## config.mk

```make
export PLATFORM = ihp-sg13g2
export DESIGN_NAME = uart_program_loader
export DESIGN_NICKNAME = d
export VERILOG_FILES = /design/src/rtl/uart_loader_pkg.sv /design/src/rtl/tx_byte_sender.sv /design/src/rtl/uart_program_loader.sv
export SDC_FILE = /design/constraint.sdc
export NUM_CORES = 1
export LEC_CHECK = 0
export BUFFER_PORTS_ARGS = -buffer_cell sg13g2_buf_2
export CAP_MARGIN = 0
export CORE_MARGIN = 24
export CORE_UTILIZATION = 31
export DETAILED_ROUTE_END_ITERATION = 6
export SLEW_MARGIN = 15
export SYNTH_ARGS = -nofsm -noshare
export SYNTH_HDL_FRONTEND = slang
export SYNTH_SLANG_ARGS = --single-unit
```

## constraint.sdc

```tcl
create_clock -name clk -period 2.5 [get_ports clk]
set_input_delay 0.5 -clock clk [delete_from_list [all_inputs] [get_ports clk]]
set_output_delay 0.5 -clock clk [all_outputs]
set_load 0.01 [all_outputs]
```

## src/rtl/uart_loader_pkg.sv

```systemverilog
// Shared definitions for the UART program loader.
//   state_e        : loader FSM states
//   READY_BYTE_DEF : default byte sent to request a program
//   ACK_BYTE_DEF   : default byte sent once the program is in imem
//   BYTES_PER_WORD : bytes packed into one imem word
package uart_loader_pkg;

  typedef enum logic [2:0] {
    S_SEND_READY,
    S_RECV_SIZE,
    S_RECV_DATA,
    S_SEND_ACK,
    S_DONE
  } state_e;

  localparam logic [7:0] READY_BYTE_DEF = 8'h99;
  localparam logic [7:0] ACK_BYTE_DEF   = 8'hAA;
  localparam int         BYTES_PER_WORD = 4;

endpackage

```

## src/rtl/tx_byte_sender.sv

```systemverilog
// Single-byte transmit handshake towards UART_TX.
//   clk, reset    : clock, synchronous active-high reset
//   req_i, data_i : caller wants data_i sent; held until accepted_o
//   tx_busy_i     : UART_TX busy
//   accepted_o    : combinational, high in the cycle the request is taken
//   tx_start_o    : one-cycle transmit pulse (registered)
//   tx_data_o     : byte presented with tx_start_o (registered)
module tx_byte_sender (
  input  logic       clk,
  input  logic       reset,
  input  logic       req_i,
  input  logic [7:0] data_i,
  input  logic       tx_busy_i,
  output logic       accepted_o,
  output logic       tx_start_o,
  output logic [7:0] tx_data_o
);

  logic       tx_start_q;
  logic [7:0] tx_data_q;

  // UART_TX raises busy one cycle after seeing tx_start, so the cycle in
  // which tx_start is high doubles as the guard cycle: no second request
  // may slip through before busy becomes visible.
  assign accepted_o = req_i && !tx_busy_i && !tx_start_q;

  always_ff @(posedge clk) begin
    if (reset) begin
      tx_start_q <= 1'b0;
      tx_data_q  <= 8'h00;
    end else begin
      tx_start_q <= accepted_o;
      if (accepted_o) tx_data_q <= data_i;
    end
  end

  assign tx_start_o = tx_start_q;
  assign tx_data_o  = tx_data_q;

endmodule

```

## src/rtl/uart_program_loader.sv

```systemverilog
// Boot loader between the CPU UART byte ports and the imem write port.
// Sends READY_BYTE, receives a 4-byte little-endian size and that many
// program bytes, packs them into 32-bit words written to imem, then sends
// ACK_BYTE and raises boot_done. Afterwards it ignores the UART entirely.
//   clk, reset                  : clock, synchronous active-high reset
//   rx_data/rx_ready/rx_ferr    : received byte, valid pulse, framing error
//   tx_busy/tx_data/tx_start    : UART_TX handshake
//   imem_we/imem_addr/imem_wdata: instruction memory word write port
//   boot_done                   : core released (held in reset while 0)
//   load_err                    : sticky oversize / framing error flag
module uart_program_loader
  import uart_loader_pkg::*;
#(
  parameter int         IMEM_WORDS = 256,
  parameter int         ADDR_W     = $clog2(IMEM_WORDS),
  parameter logic [7:0] READY_BYTE = READY_BYTE_DEF,
  parameter logic [7:0] ACK_BYTE   = ACK_BYTE_DEF
) (
  input  logic              clk,
  input  logic              reset,
  input  logic [7:0]        rx_data,
  input  logic              rx_ready,
  input  logic              rx_ferr,
  input  logic              tx_busy,
  output logic [7:0]        tx_data,
  output logic              tx_start,
  output logic              imem_we,
  output logic [ADDR_W-1:0] imem_addr,
  output logic [31:0]       imem_wdata,
  output logic              boot_done,
  output logic              load_err
);

  localparam logic [31:0] IMEM_BYTES = 32'(BYTES_PER_WORD * IMEM_WORDS);

  state_e             state_q, state_d;
  logic [31:0]        size_q, size_d;
  logic [1:0]         size_idx_q, size_idx_d;
  logic [31:0]        byte_cnt_q, byte_cnt_d;
  logic [31:0]        word_buf_q, word_buf_d;
  logic               imem_we_q, imem_we_d;
  logic [ADDR_W-1:0]  imem_addr_q, imem_addr_d;
  logic [31:0]        imem_wdata_q, imem_wdata_d;
  logic               boot_done_q, boot_done_d;
  logic               load_err_q, load_err_d;

  logic               tx_req, tx_acc;
  logic [7:0]         tx_byte;
  logic [31:0]        size_new, wb;
  logic               last_byte;

  tx_byte_sender u_tx (
    .clk       (clk),
    .reset     (reset),
    .req_i     (tx_req),
    .data_i    (tx_byte),
    .tx_busy_i (tx_busy),
    .accepted_o(tx_acc),
    .tx_start_o(tx_start),
    .tx_data_o (tx_data)
  );

  always_ff @(posedge clk) begin
    if (reset) begin
      state_q      <= S_SEND_READY;
      size_q       <= '0;
      size_idx_q   <= '0;
      byte_cnt_q   <= '0;
      word_buf_q   <= '0;
      imem_we_q    <= 1'b0;
      imem_addr_q  <= '0;
      imem_wdata_q <= '0;
      boot_done_q  <= 1'b0;
      load_err_q   <= 1'b0;
    end else begin
      state_q      <= state_d;
      size_q       <= size_d;
      size_idx_q   <= size_idx_d;
      byte_cnt_q   <= byte_cnt_d;
      word_buf_q   <= word_buf_d;
      imem_we_q    <= imem_we_d;
      imem_addr_q  <= imem_addr_d;
      imem_wdata_q <= imem_wdata_d;
      boot_done_q  <= boot_done_d;
      load_err_q   <= load_err_d;
    end
  end

  always_comb begin
    state_d      = state_q;
    size_d       = size_q;
    size_idx_d   = size_idx_q;
    byte_cnt_d   = byte_cnt_q;
    word_buf_d   = word_buf_q;
    imem_we_d    = 1'b0;
    imem_addr_d  = imem_addr_q;
    imem_wdata_d = imem_wdata_q;
    boot_done_d  = boot_done_q;
    load_err_d   = load_err_q;
    tx_req       = 1'b0;
    tx_byte      = READY_BYTE;
    size_new     = size_q;
    wb           = word_buf_q;
    last_byte    = 1'b0;

    case (state_q)
      S_SEND_READY: begin
        tx_req = 1'b1;
        if (tx_acc) state_d = S_RECV_SIZE;
      end

      S_RECV_SIZE: begin
        if (rx_ready) begin
          size_new[{size_idx_q, 3'b000} +: 8] = rx_data;
          size_d     = size_new;
          size_idx_d = size_idx_q + 2'd1;
          if (rx_ferr) load_err_d = 1'b1;
          if (size_idx_q == 2'd3) begin
            if (size_new > IMEM_BYTES) load_err_d = 1'b1;
            if (size_new == 32'd0) begin
              state_d = S_SEND_ACK;
            end else begin
              state_d    = S_RECV_DATA;
              byte_cnt_d = '0;
              word_buf_d = '0;
            end
          end
        end
      end

      S_RECV_DATA: begin
        if (rx_ready) begin
          wb[{byte_cnt_q[1:0], 3'b000} +: 8] = rx_data;
          last_byte = (byte_cnt_q + 32'd1) == size_q;
          if (rx_ferr) load_err_d = 1'b1;
          if ((&byte_cnt_q[1:0]) || last_byte) begin
            // Words past the end of imem are dropped rather than wrapped.
            if (byte_cnt_q < IMEM_BYTES) begin
              imem_we_d    = 1'b1;
              imem_addr_d  = byte_cnt_q[ADDR_W+1:2];
              imem_wdata_d = wb;
            end
            // Cleared so a trailing partial word has zero upper lanes.
            word_buf_d = '0;
          end else begin
            word_buf_d = wb;
          end
          byte_cnt_d = byte_cnt_q + 32'd1;
          if (last_byte) state_d = S_SEND_ACK;
        end
      end

      S_SEND_ACK: begin
        tx_req  = 1'b1;
        tx_byte = ACK_BYTE;
        if (tx_acc) begin
          boot_done_d = 1'b1;
          state_d     = S_DONE;
        end
      end

      default: ;  // S_DONE: UART belongs to the core now
    endcase
  end

  assign imem_we    = imem_we_q;
  assign imem_addr  = imem_addr_q;
  assign imem_wdata = imem_wdata_q;
  assign boot_done  = boot_done_q;
  assign load_err   = load_err_q;

endmodule

```

==> results of run 1 <==
## registers in the layout (all words and copies together) (netlist names)
name and count:
byte_cnt_q 32, imem_wdata 32, size_q 32, word_buf_q 32, imem_addr 8, state_q 3
u_tx.tx_data_o 3, size_idx_q 2, boot_done 1, imem_we 1, load_err 1, u_tx.tx_start_o 1
## worst paths after layout
check | from | to | cells past startpoint
setup / recovery | byte_cnt_q[9] | imem_wdata[27] | 10
hold reg to reg | word_buf_q[31] | word_buf_q[31] | 2
setup reg to reg | byte_cnt_q[9] | imem_wdata[27] | 10
hold / removal | word_buf_q[31] | word_buf_q[31] | 2
## layout make-up
class                           instances  share of cell area
Tie cell                              150              0.0511
Clock buffer                           49              0.0706
Clock inverter                         12             0.00307
Inverter                               58              0.0148
Timing Repair Buffer                  222              0.0842
Multi-Input combinational cell        946               0.436
Sequential cell                       148               0.340
## cell usage in the layout, fill, tap and decap left out, types with 7 or more instances in the layout
master / instances
xor2_1: 14
buf_1: 145
xnor2_1: 25
nor4_1: 47
nor2_1: 63
o21ai_1: 116
mux2_1: 45
buf_2: 71
nand2_1: 153
and4_1: 15
nand3b_1: 13
inv_1: 70
nand2b_1: 12
or4_1: 8
a21oi_1: 131
and3_1: 7
and2_1: 19
nor2b_1: 52
nand4_1: 31
nand3_1: 98
tiehi: 148
buf_8: 34
buf_16: 16
dfrbpq_1: 148
or2_1: 11
or3_1: 7
nor3_1: 61
## routing by layer
| metal | vias up | global-route usage |
|---|---|---|
| Metal5 | - | 0 |
| Metal4 | 2 | 0.00111 |
| Metal3 | 315 | 0.0961 |
| Metal2 | 4560 | 0.174 |
| Metal1 | 5009 | - |
## where the power goes
group / switching (mW) / internal, mW
sequential: 0.0400 / 3.29
clock: 0.863 / 1.91
combinational: 0.280 / 0.143
total: 1.18 / 5.35
## cells in the mapped netlist (all sizes together)
cell type	count
nor4	52
nand3	98
a221oi	2
nand2	155
inv	58
and2	19
nor2b	52
a22oi	5
xnor2	25
nand2b	12
mux2	45
or2	11
xor2	14
nand3b	13
or3	7
dfrbpq	148
nor2	63
a21oi	131
tielo	1
o21ai	116
tiehi	1
or4	8
and4	15
a21o	3
buf	149
and3	7
nand4	31
nor3	62
## through the flow
stage	hold slack [ps]	power, mW	util
CTS	265	6.55	0.366
detailed placement	256	3.77	0.339
global placement	255	3.77	0.339
floorplan	246	3.63	-
global route	278	6.73	0.367
finish	263	6.53	0.367
## kinds of logic after synthesis
kind of cell	share of synthesized area
XOR/XNOR	0.0307
buffers and inverters	0.102
multiplexers	0.0443
flip-flops	0.393
AO/OA/AOI/OAI	0.128
other	0.000788
AND/OR/NAND/NOR	0.300
## worst min-delay path, stage by stage, from the launching register on
cell      delay, ps
dfrbpq_1        170
inv_1            30
a21oi_1          30
==> qor.txt, run 1 <==
Yosys cell types: 35
Fmax: 0.425 GHz
Drt total wl: 42600 um
CTS hold repair buffers: 0
Fin. max-slew vios: 0
Post-DP HPWL: 33400 um
Cells after synthesis: 1303
Clock Latency Late Sink: 380 ps
P&R area growth vs syn: 15.6%
Clock Root Buffer: buf_8
Initial antenna violation count: 0
Max VDD drop: 0.00538 V
Ranking of synthesized cells by area: dfrbpq_1 39%, a21oi_1 6.4%, nand2_1 6.0%
Final ANT Viol Nets: 0
Final setup vio count: 0
Slew headroom: 0.834
Metal3 WL: 17600 um
Violated checks: max-fanout violations
DP Worst Slack: 73.0 ps
Sequential element share of the synthesized area: 0.393
Delay-heaviest family, CP: simple AND/OR/NAND/NOR gates
Status: complete, but fails checks
Area of the multi-input gates: 9280 um2
Power per cell area: 307 nW/um2
Placed Cells: 1517
All-Layer GR Usage: 0.0657
Filler Cell Count: 3812
First-pass GRT wire length: 65600 um
Synth top area share: 0.393
Worst Path Arrival: 2600 ps
Max_cap viols: 0
Worst hold path class: reg -> reg
Crit path cell chain: nand3_1 > nor4_2 > buf_1 > a22oi_1 > o21ai_1 > nand4_1 > nor4_2 > buf_1 > nand4_1 > nand3_1
DR pass1 iterations: 5
Share of layout cells above drive strength 1: 0.0845
GPL Wtd Cong: 0.478
Die Y: 292 um
Worst-Margin Slew: 416 ps
Crit path max-delay cell type: nor4_2
Pin count of the biggest net entering global routing: 17
DRT Metal2 WL: 23100 um
Placed cell area: 19700 um2
Min Tclk post-route: 2350 ps
Via count: 9886
CP endpoint kind: flip-flop
Critical setup path kind: reg -> reg
Clock transition at path regs: 30 ps
Number of well taps: 0
Syn_area_per_cell: 14.1 um2
Port Buffers: 62
# diodes: 0
GRT overflow: 0
Ports: 65
DRC Markers: 0
Setup TNS: 0 ps
Req. time, crit path: 2750 ps
Crit share post-route: 0.941
Yosys warning total: 1
Die ar.: 85200 um2
Sequential Area: 7250 um2
Vias/cell: 6.24
Buf+Inv Stages, Crit Path: 2
Worst R2R Setup Slack: 150 ps
Slowest stage delay, CP: 280 ps
Final cell count without fillers: 1585
Num CTS Buffers: 49
Site Rows: 63
Starting DRT DRC Count: 613
Die span in x: 292 um
Pins over their fanout limit: 1
Setup bufs post-CTS: 0
Maximum clock insertion buffer count: 3
Fin. Hold Viols: 0
Clk_skew: 10.6 ps
Post-route cell area: 21300 um2
Average wire per standard cell: 26.9 um
CP Launch Type: flip-flop
Final #Nets: 1588
Post-route worst setup slack: 147 ps
Area leader, netlist: dfrbpq_1
Metal4 WL: 1880 um
Post-Syn Area: 18400 um2
CTS tree: built
Post-CTS Resized: 0
Core area: 58000 um2
Vias in the first global route: 9496
Max Used Layer: Metal5
Clock sink count: 148
Crit-path max FO: 8
Initial Util: 0.318
Static Leak: 2370 nW
# H-tree levels: 5
Synthesis-stage register bit count: 148
Power figures use the tool's default switching activity.
==> inputs of run 2 (changes only) <==
- BUFFER_PORTS_ARGS: -buffer_cell sg13g2_buf_2 -> unset
- DONT_BUFFER_PORTS: unset -> 1
- SYNTH_HIERARCHICAL: unset -> 1
==> qor.txt, run 2 <==
Status: complete, but fails checks
Violated checks: max-fanout violations
Share of layout cells above drive strength 1: 0.0598
Yosys warning total: 4
Ranking of synthesized cells by area: dfrbpq_1 43%, a21oi_1 6.9%, nand2_1 6.6%
Final ANT Viol Nets: 0
Syn_area_per_cell: 15.2 um2
Crit path max-delay cell type: and4_1
Max VDD drop: 0.00592 V
Delay-heaviest family, CP: simple AND/OR/NAND/NOR gates
Worst hold stages: 1
Clk_skew: 6.86 ps
Initial Util: 0.314
Crit-path max FO: 8
Clock sink count: 153
Die span in x: 285 um
Clock Root Buffer: buf_8
Clock Latency Late Sink: 370 ps
Clock transition at path regs: 20 ps
Metal4 usage: 0.00253
Crit path cell chain: and4_1 > nand4_1 > buf_4 > nor3_2 > o21ai_1 > a221oi_1 > nand4_1 > o21ai_1 > buf_8 > buf_2 > buf_2 > mux2_1
Worst-Margin Slew: 562 ps
RSZ-0062 raised after global routing: false
Sequential element share of the synthesized area: 0.429
Slew headroom: 0.776
Largest family of logic cells by synthesized area: simple AND/OR/NAND/NOR gates
Pin count of the biggest net entering global routing: 173
Yosys cell types: 38
Number of well taps: 0
Worst Path Arrival: 2560 ps
Initial antenna violation count: 0
Req. time, crit path: 2750 ps
Final #Nets: 1328
Die Y: 285 um
Cells after synthesis: 1146
Port Buffers: 0
Synth top area share: 0.429
Synthesis-stage register bit count: 153
Commonest cells post-synth: 160 x nand2_1, 153 x dfrbpq_1, 132 x a21oi_1
DR pass1 iterations: 4
Mux cell area share after synthesis: 0.0603
Final core occ: 0.352
Most frequent cells in the layout: 160 x nand2_1, 155 x tiehi, 153 x dfrbpq_1
Drt total wl: 38400 um
Tot Pwr: 6.37 mW
Slowest stage delay, CP: 300 ps
Power per cell area: 325 nW/um2
Via count: 8491
All-Layer GR Usage: 0.0618
Placed cell area: 18000 um2
Maximum clock insertion buffer count: 3
Setup TNS: 0 ps
CTS hold repair buffers: 0
FF-to-FF path depth: 12
Starting DRT DRC Count: 439
GPL Wtd Cong: 0.492
GRT overflow: 0
P&R area growth vs syn: 12.0%
Final setup vio count: 0
Post-route cell area: 19600 um2
Post-DP HPWL: 27800 um
Compound-Gate Fraction of Synth Area: 0.135
Most common flop cell mapped by yosys: dfrbpq_1
Area leader, netlist: dfrbpq_1
Core area: 55600 um2
Fin. Hold Viols: 0
Most common cell after layout, fill and taps aside: nand2_1
Post-synthesis simple-gate area fraction: 0.263
Worst hold path class: in -> reg
Average wire per standard cell: 29.1 um
Pins over their fanout limit: 1
DRC Markers: 0
Vias/cell: 6.43
XOR/XNOR Fraction of Synth Area: 0.0266
Crit share post-route: 0.923
Buf+Inv Stages, Crit Path: 4
GR Util Metal2: 0.152
First-pass GRT wire length: 58500 um
Fin. max-slew vios: 0
Critical setup path kind: reg -> reg
Post-Syn Area: 17500 um2
WP depth: 12
Num CTS Buffers: 49
Metal3 Use GR: 0.0979
Fmax: 0.433 GHz
# H-tree levels: 5
Die ar.: 81500 um2
Site Rows: 62
CP Launch Type: flip-flop
CP endpoint kind: flip-flop
Layer with the highest usage: Metal2
Most instantiated library cell after synthesis: nand2_1
Static Leak: 2330 nW
Vias in the first global route: 8299
CTS tree: built
Min Tclk post-route: 2310 ps
# diodes: 0
Max_cap viols: 0
Ports: 65
==> run 2: power breakdown <==
group | switching (mW) | internal, mW | total [mW]
clock | 0.886 | 1.91 | 2.79
sequential | 0.0201 | 3.35 | 3.37
combinational | 0.130 | 0.0732 | 0.203
==> run 2: path summary, 6_finish.rpt <==
kind	end	start	slack, ps
hold reg to reg	word_buf_q[29]	word_buf_q[29]	270
setup / recovery	imem_wdata[28]	byte_cnt_q[13]	190
setup reg to reg	imem_wdata[28]	byte_cnt_q[13]	190
hold / removal	state_q[2]	reset	200
==> run 2: kinds of logic after synthesis <==
family | count (synthesis)
xor gates and xnor gates | 32
DFF | 153
muxes | 57
AOI/OAI and AO/OA | 241
buffers and inverters | 156
and+or+nand+nor | 504
other | 3
==> run 2: metal layers <==
layer / wire length [um] / part of all wire / up-vias
Metal1: - / - / 4251
Metal2: 19500 / 0.51 / 3937
Metal3: 16900 / 0.44 / 295
Metal4: 1930 / 0.050 / 8
Metal5: 26 / 0.00068 / -
==> run 2: what timing repair did <==
item | 4_1_cts | 5_1_grt
gates resized for setup | 0 | 2
endpoints found under the setup margin | 0 | 35
setup buffers | 0 | 5
==> run 2: cell type report <==
type,count,area [um2]
inverters,39,214
flip-flops and latches,153,7500
clock inverters,7,38.1
multi-input cells,834,8470
repair buffers,81,700
clock buffers,49,1500
tie cells,157,1140
fillers,3560,36000
==> run 2: metrics by stage <==
| stage | worst slack (ps) | cells | hold slack (ps) |
|---|---|---|---|
| after floorplan | 557 | 1300 | 249 |
| after global placement | 223 | 1258 | 257 |
| after detailed placement | 26.7 | 1259 | 260 |
| after CTS | 1.56 | 1315 | 221 |
| after global routing | 36.0 | 1320 | 211 |
| final | 192 | 1320 | 205 |
==> inputs of run 3 (changes only) <==
- RECOVER_POWER: unset -> 100
==> qor.txt, run 3 (same netlist as run 2, synthesis figures left out) <==
P&R area growth vs syn: 11.8%
Crit-path max FO: 8
Placed Cells: 1259
Final #Nets: 1328
All-Layer GR Usage: 0.0618
Max_cap viols: 0
Sw frac: 0.163
Status: complete, but fails checks
CP endpoint kind: flip-flop
Share of layout cells above drive strength 1: 0.0553
First-pass GRT wire length: 58500 um
Final cell count without fillers: 1320
Clk_skew: 7.05 ps
Crit share post-route: 0.943
GRT overflow: 0
Clock group share of total power: 0.439
WHS Endpoint: state_q[2]
# H-tree levels: 5
# diodes: 0
Worst-Margin Slew: 577 ps
Die span in x: 285 um
Worst Path Arrival: 2610 ps
Die Y: 285 um
Drt total wl: 38400 um
Clock Root Buffer: buf_8
Number of well taps: 0
Worst hold path class: in -> reg
GPL Wtd Cong: 0.492
Min-Delay Startpoint: reset
NetSw: 1.04 mW
Pin count of the biggest net entering global routing: 173
Fin. max-slew vios: 0
Site Rows: 62
Gate power share: 0.032
Worst R2R Setup Slack: 140 ps
Via count: 8460
CTS hold repair buffers: 0
Max Used Layer: Metal5
Final ANT Viol Nets: 0
Pins over their fanout limit: 1
DRT Metal2 WL: 19500 um
Core area: 55600 um2
Slew headroom: 0.770
Crit path from: byte_cnt_q[13]
Clock transition at path regs: 20 ps
Filler Cell Count: 3564
DR pass1 iterations: 4
Fin. Hold Viols: 0
Final setup vio count: 0
Critical setup path kind: reg -> reg
Min Tclk post-route: 2360 ps
Clock sink count: 153
Vias in the first global route: 8299
Static Leak: 2330 nW
Maximum clock insertion buffer count: 3
Minimum hold slack: 205 ps
Req. time, crit path: 2750 ps
Clock Latency Late Sink: 370 ps
P_int: 5.33 mW
Num CTS Buffers: 49
Sequential Area: 7500 um2
Ports: 65
Flop pwr share: 0.529
Fmax: 0.424 GHz
CP Launch Type: flip-flop
DRC Markers: 0
RSZ-0062 raised after global routing: false
Metal3 WL: 16900 um
Die ar.: 81500 um2
Average wire per standard cell: 29.1 um
FF-to-FF path depth: 12
Worst hold stages: 1
Most frequent cells in the layout: 160 x nand2_1, 155 x tiehi, 153 x dfrbpq_1
Most common cell after layout, fill and taps aside: nand2_1
Initial Util: 0.314
CTS tree: built
Violated checks: max-fanout violations
Setup TNS: 0 ps
Initial antenna violation count: 0
Worst R2R End: imem_wdata[28]
Starting DRT DRC Count: 431
Vias/cell: 6.41
Area of the multi-input gates: 8470 um2
Metal4 WL: 1920 um
Post-DP HPWL: 27800 um
Critical R2R Launch: byte_cnt_q[13]
Power per cell area: 326 nW/um2
Max VDD drop: 0.00592 V
Port Buffers: 0
## run 3: cell count changes in the layout (fill, tap and decap cells not counted)
| cell | delta |
|---|---|
| buf_1 | +5 |
| buf_2 | -3 |
| buf_4 | -2 |
| nor3_1 | +1 |
| nor3_2 | -1 |
## run 3: critical path, cell delays in order, from the launching register on
cell and delay, ps:
dfrbpq_1 280, and4_1 310, nand4_1 160, buf_1 150, nor3_2 200, o21ai_1 120
a221oi_1 190, nand4_1 150, o21ai_1 110, buf_8 140, buf_2 100, buf_2 150
mux2_1 180
## run 3: worst max path at each step
stage	to	slack (ps)
final	imem_wdata[28]	140
after global routing	imem_wdata[27]	30
after CTS	imem_wdata[28]	2
after detailed placement	imem_wdata[28]	30
after global placement	imem_addr[7]	220
after floorplan	word_buf_q[10]	560
## run 3: power by group through the flow
stage,logic (mW),registers (mW),clock network (mW)
after floorplan,0.194,3.39,0
final,0.201,3.37,2.80
after detailed placement,0.196,3.40,0
after global routing,0.223,3.37,2.95
after global placement,0.194,3.40,0
after CTS,0.196,3.37,2.82
## run 3: metrics by stage
step	power [mW]	worst slack, ps	util	instance area [um2]
floorplan	3.58	557	-	18600
global placement	3.59	223	0.323	17900
detailed placement	3.59	26.7	0.323	18000
CTS	6.39	1.56	0.351	19500
global route	6.54	33.1	0.352	19500
finish	6.37	143	0.352	19500
## run 3: cell type report
class                   instances  share of cell area
clock buffers                  49              0.0770
flip-flops and latches        153               0.384
tie cells                     157              0.0583
clock inverters                 7             0.00195
repair buffers                 81              0.0348
multi-input cells             834               0.433
inverters                      39              0.0110
## run 3: layer usage
metal	GRT usage	vias to the layer above
Metal1	-	4251
Metal2	0.152	3911
Metal3	0.0979	294
Metal4	0.00253	4
Metal5	0.0000423	-
## run 3: repair_timing
item	CTS	global route
endpoints found under the setup margin	0	35
gates resized for setup	0	2
setup buffers	0	5
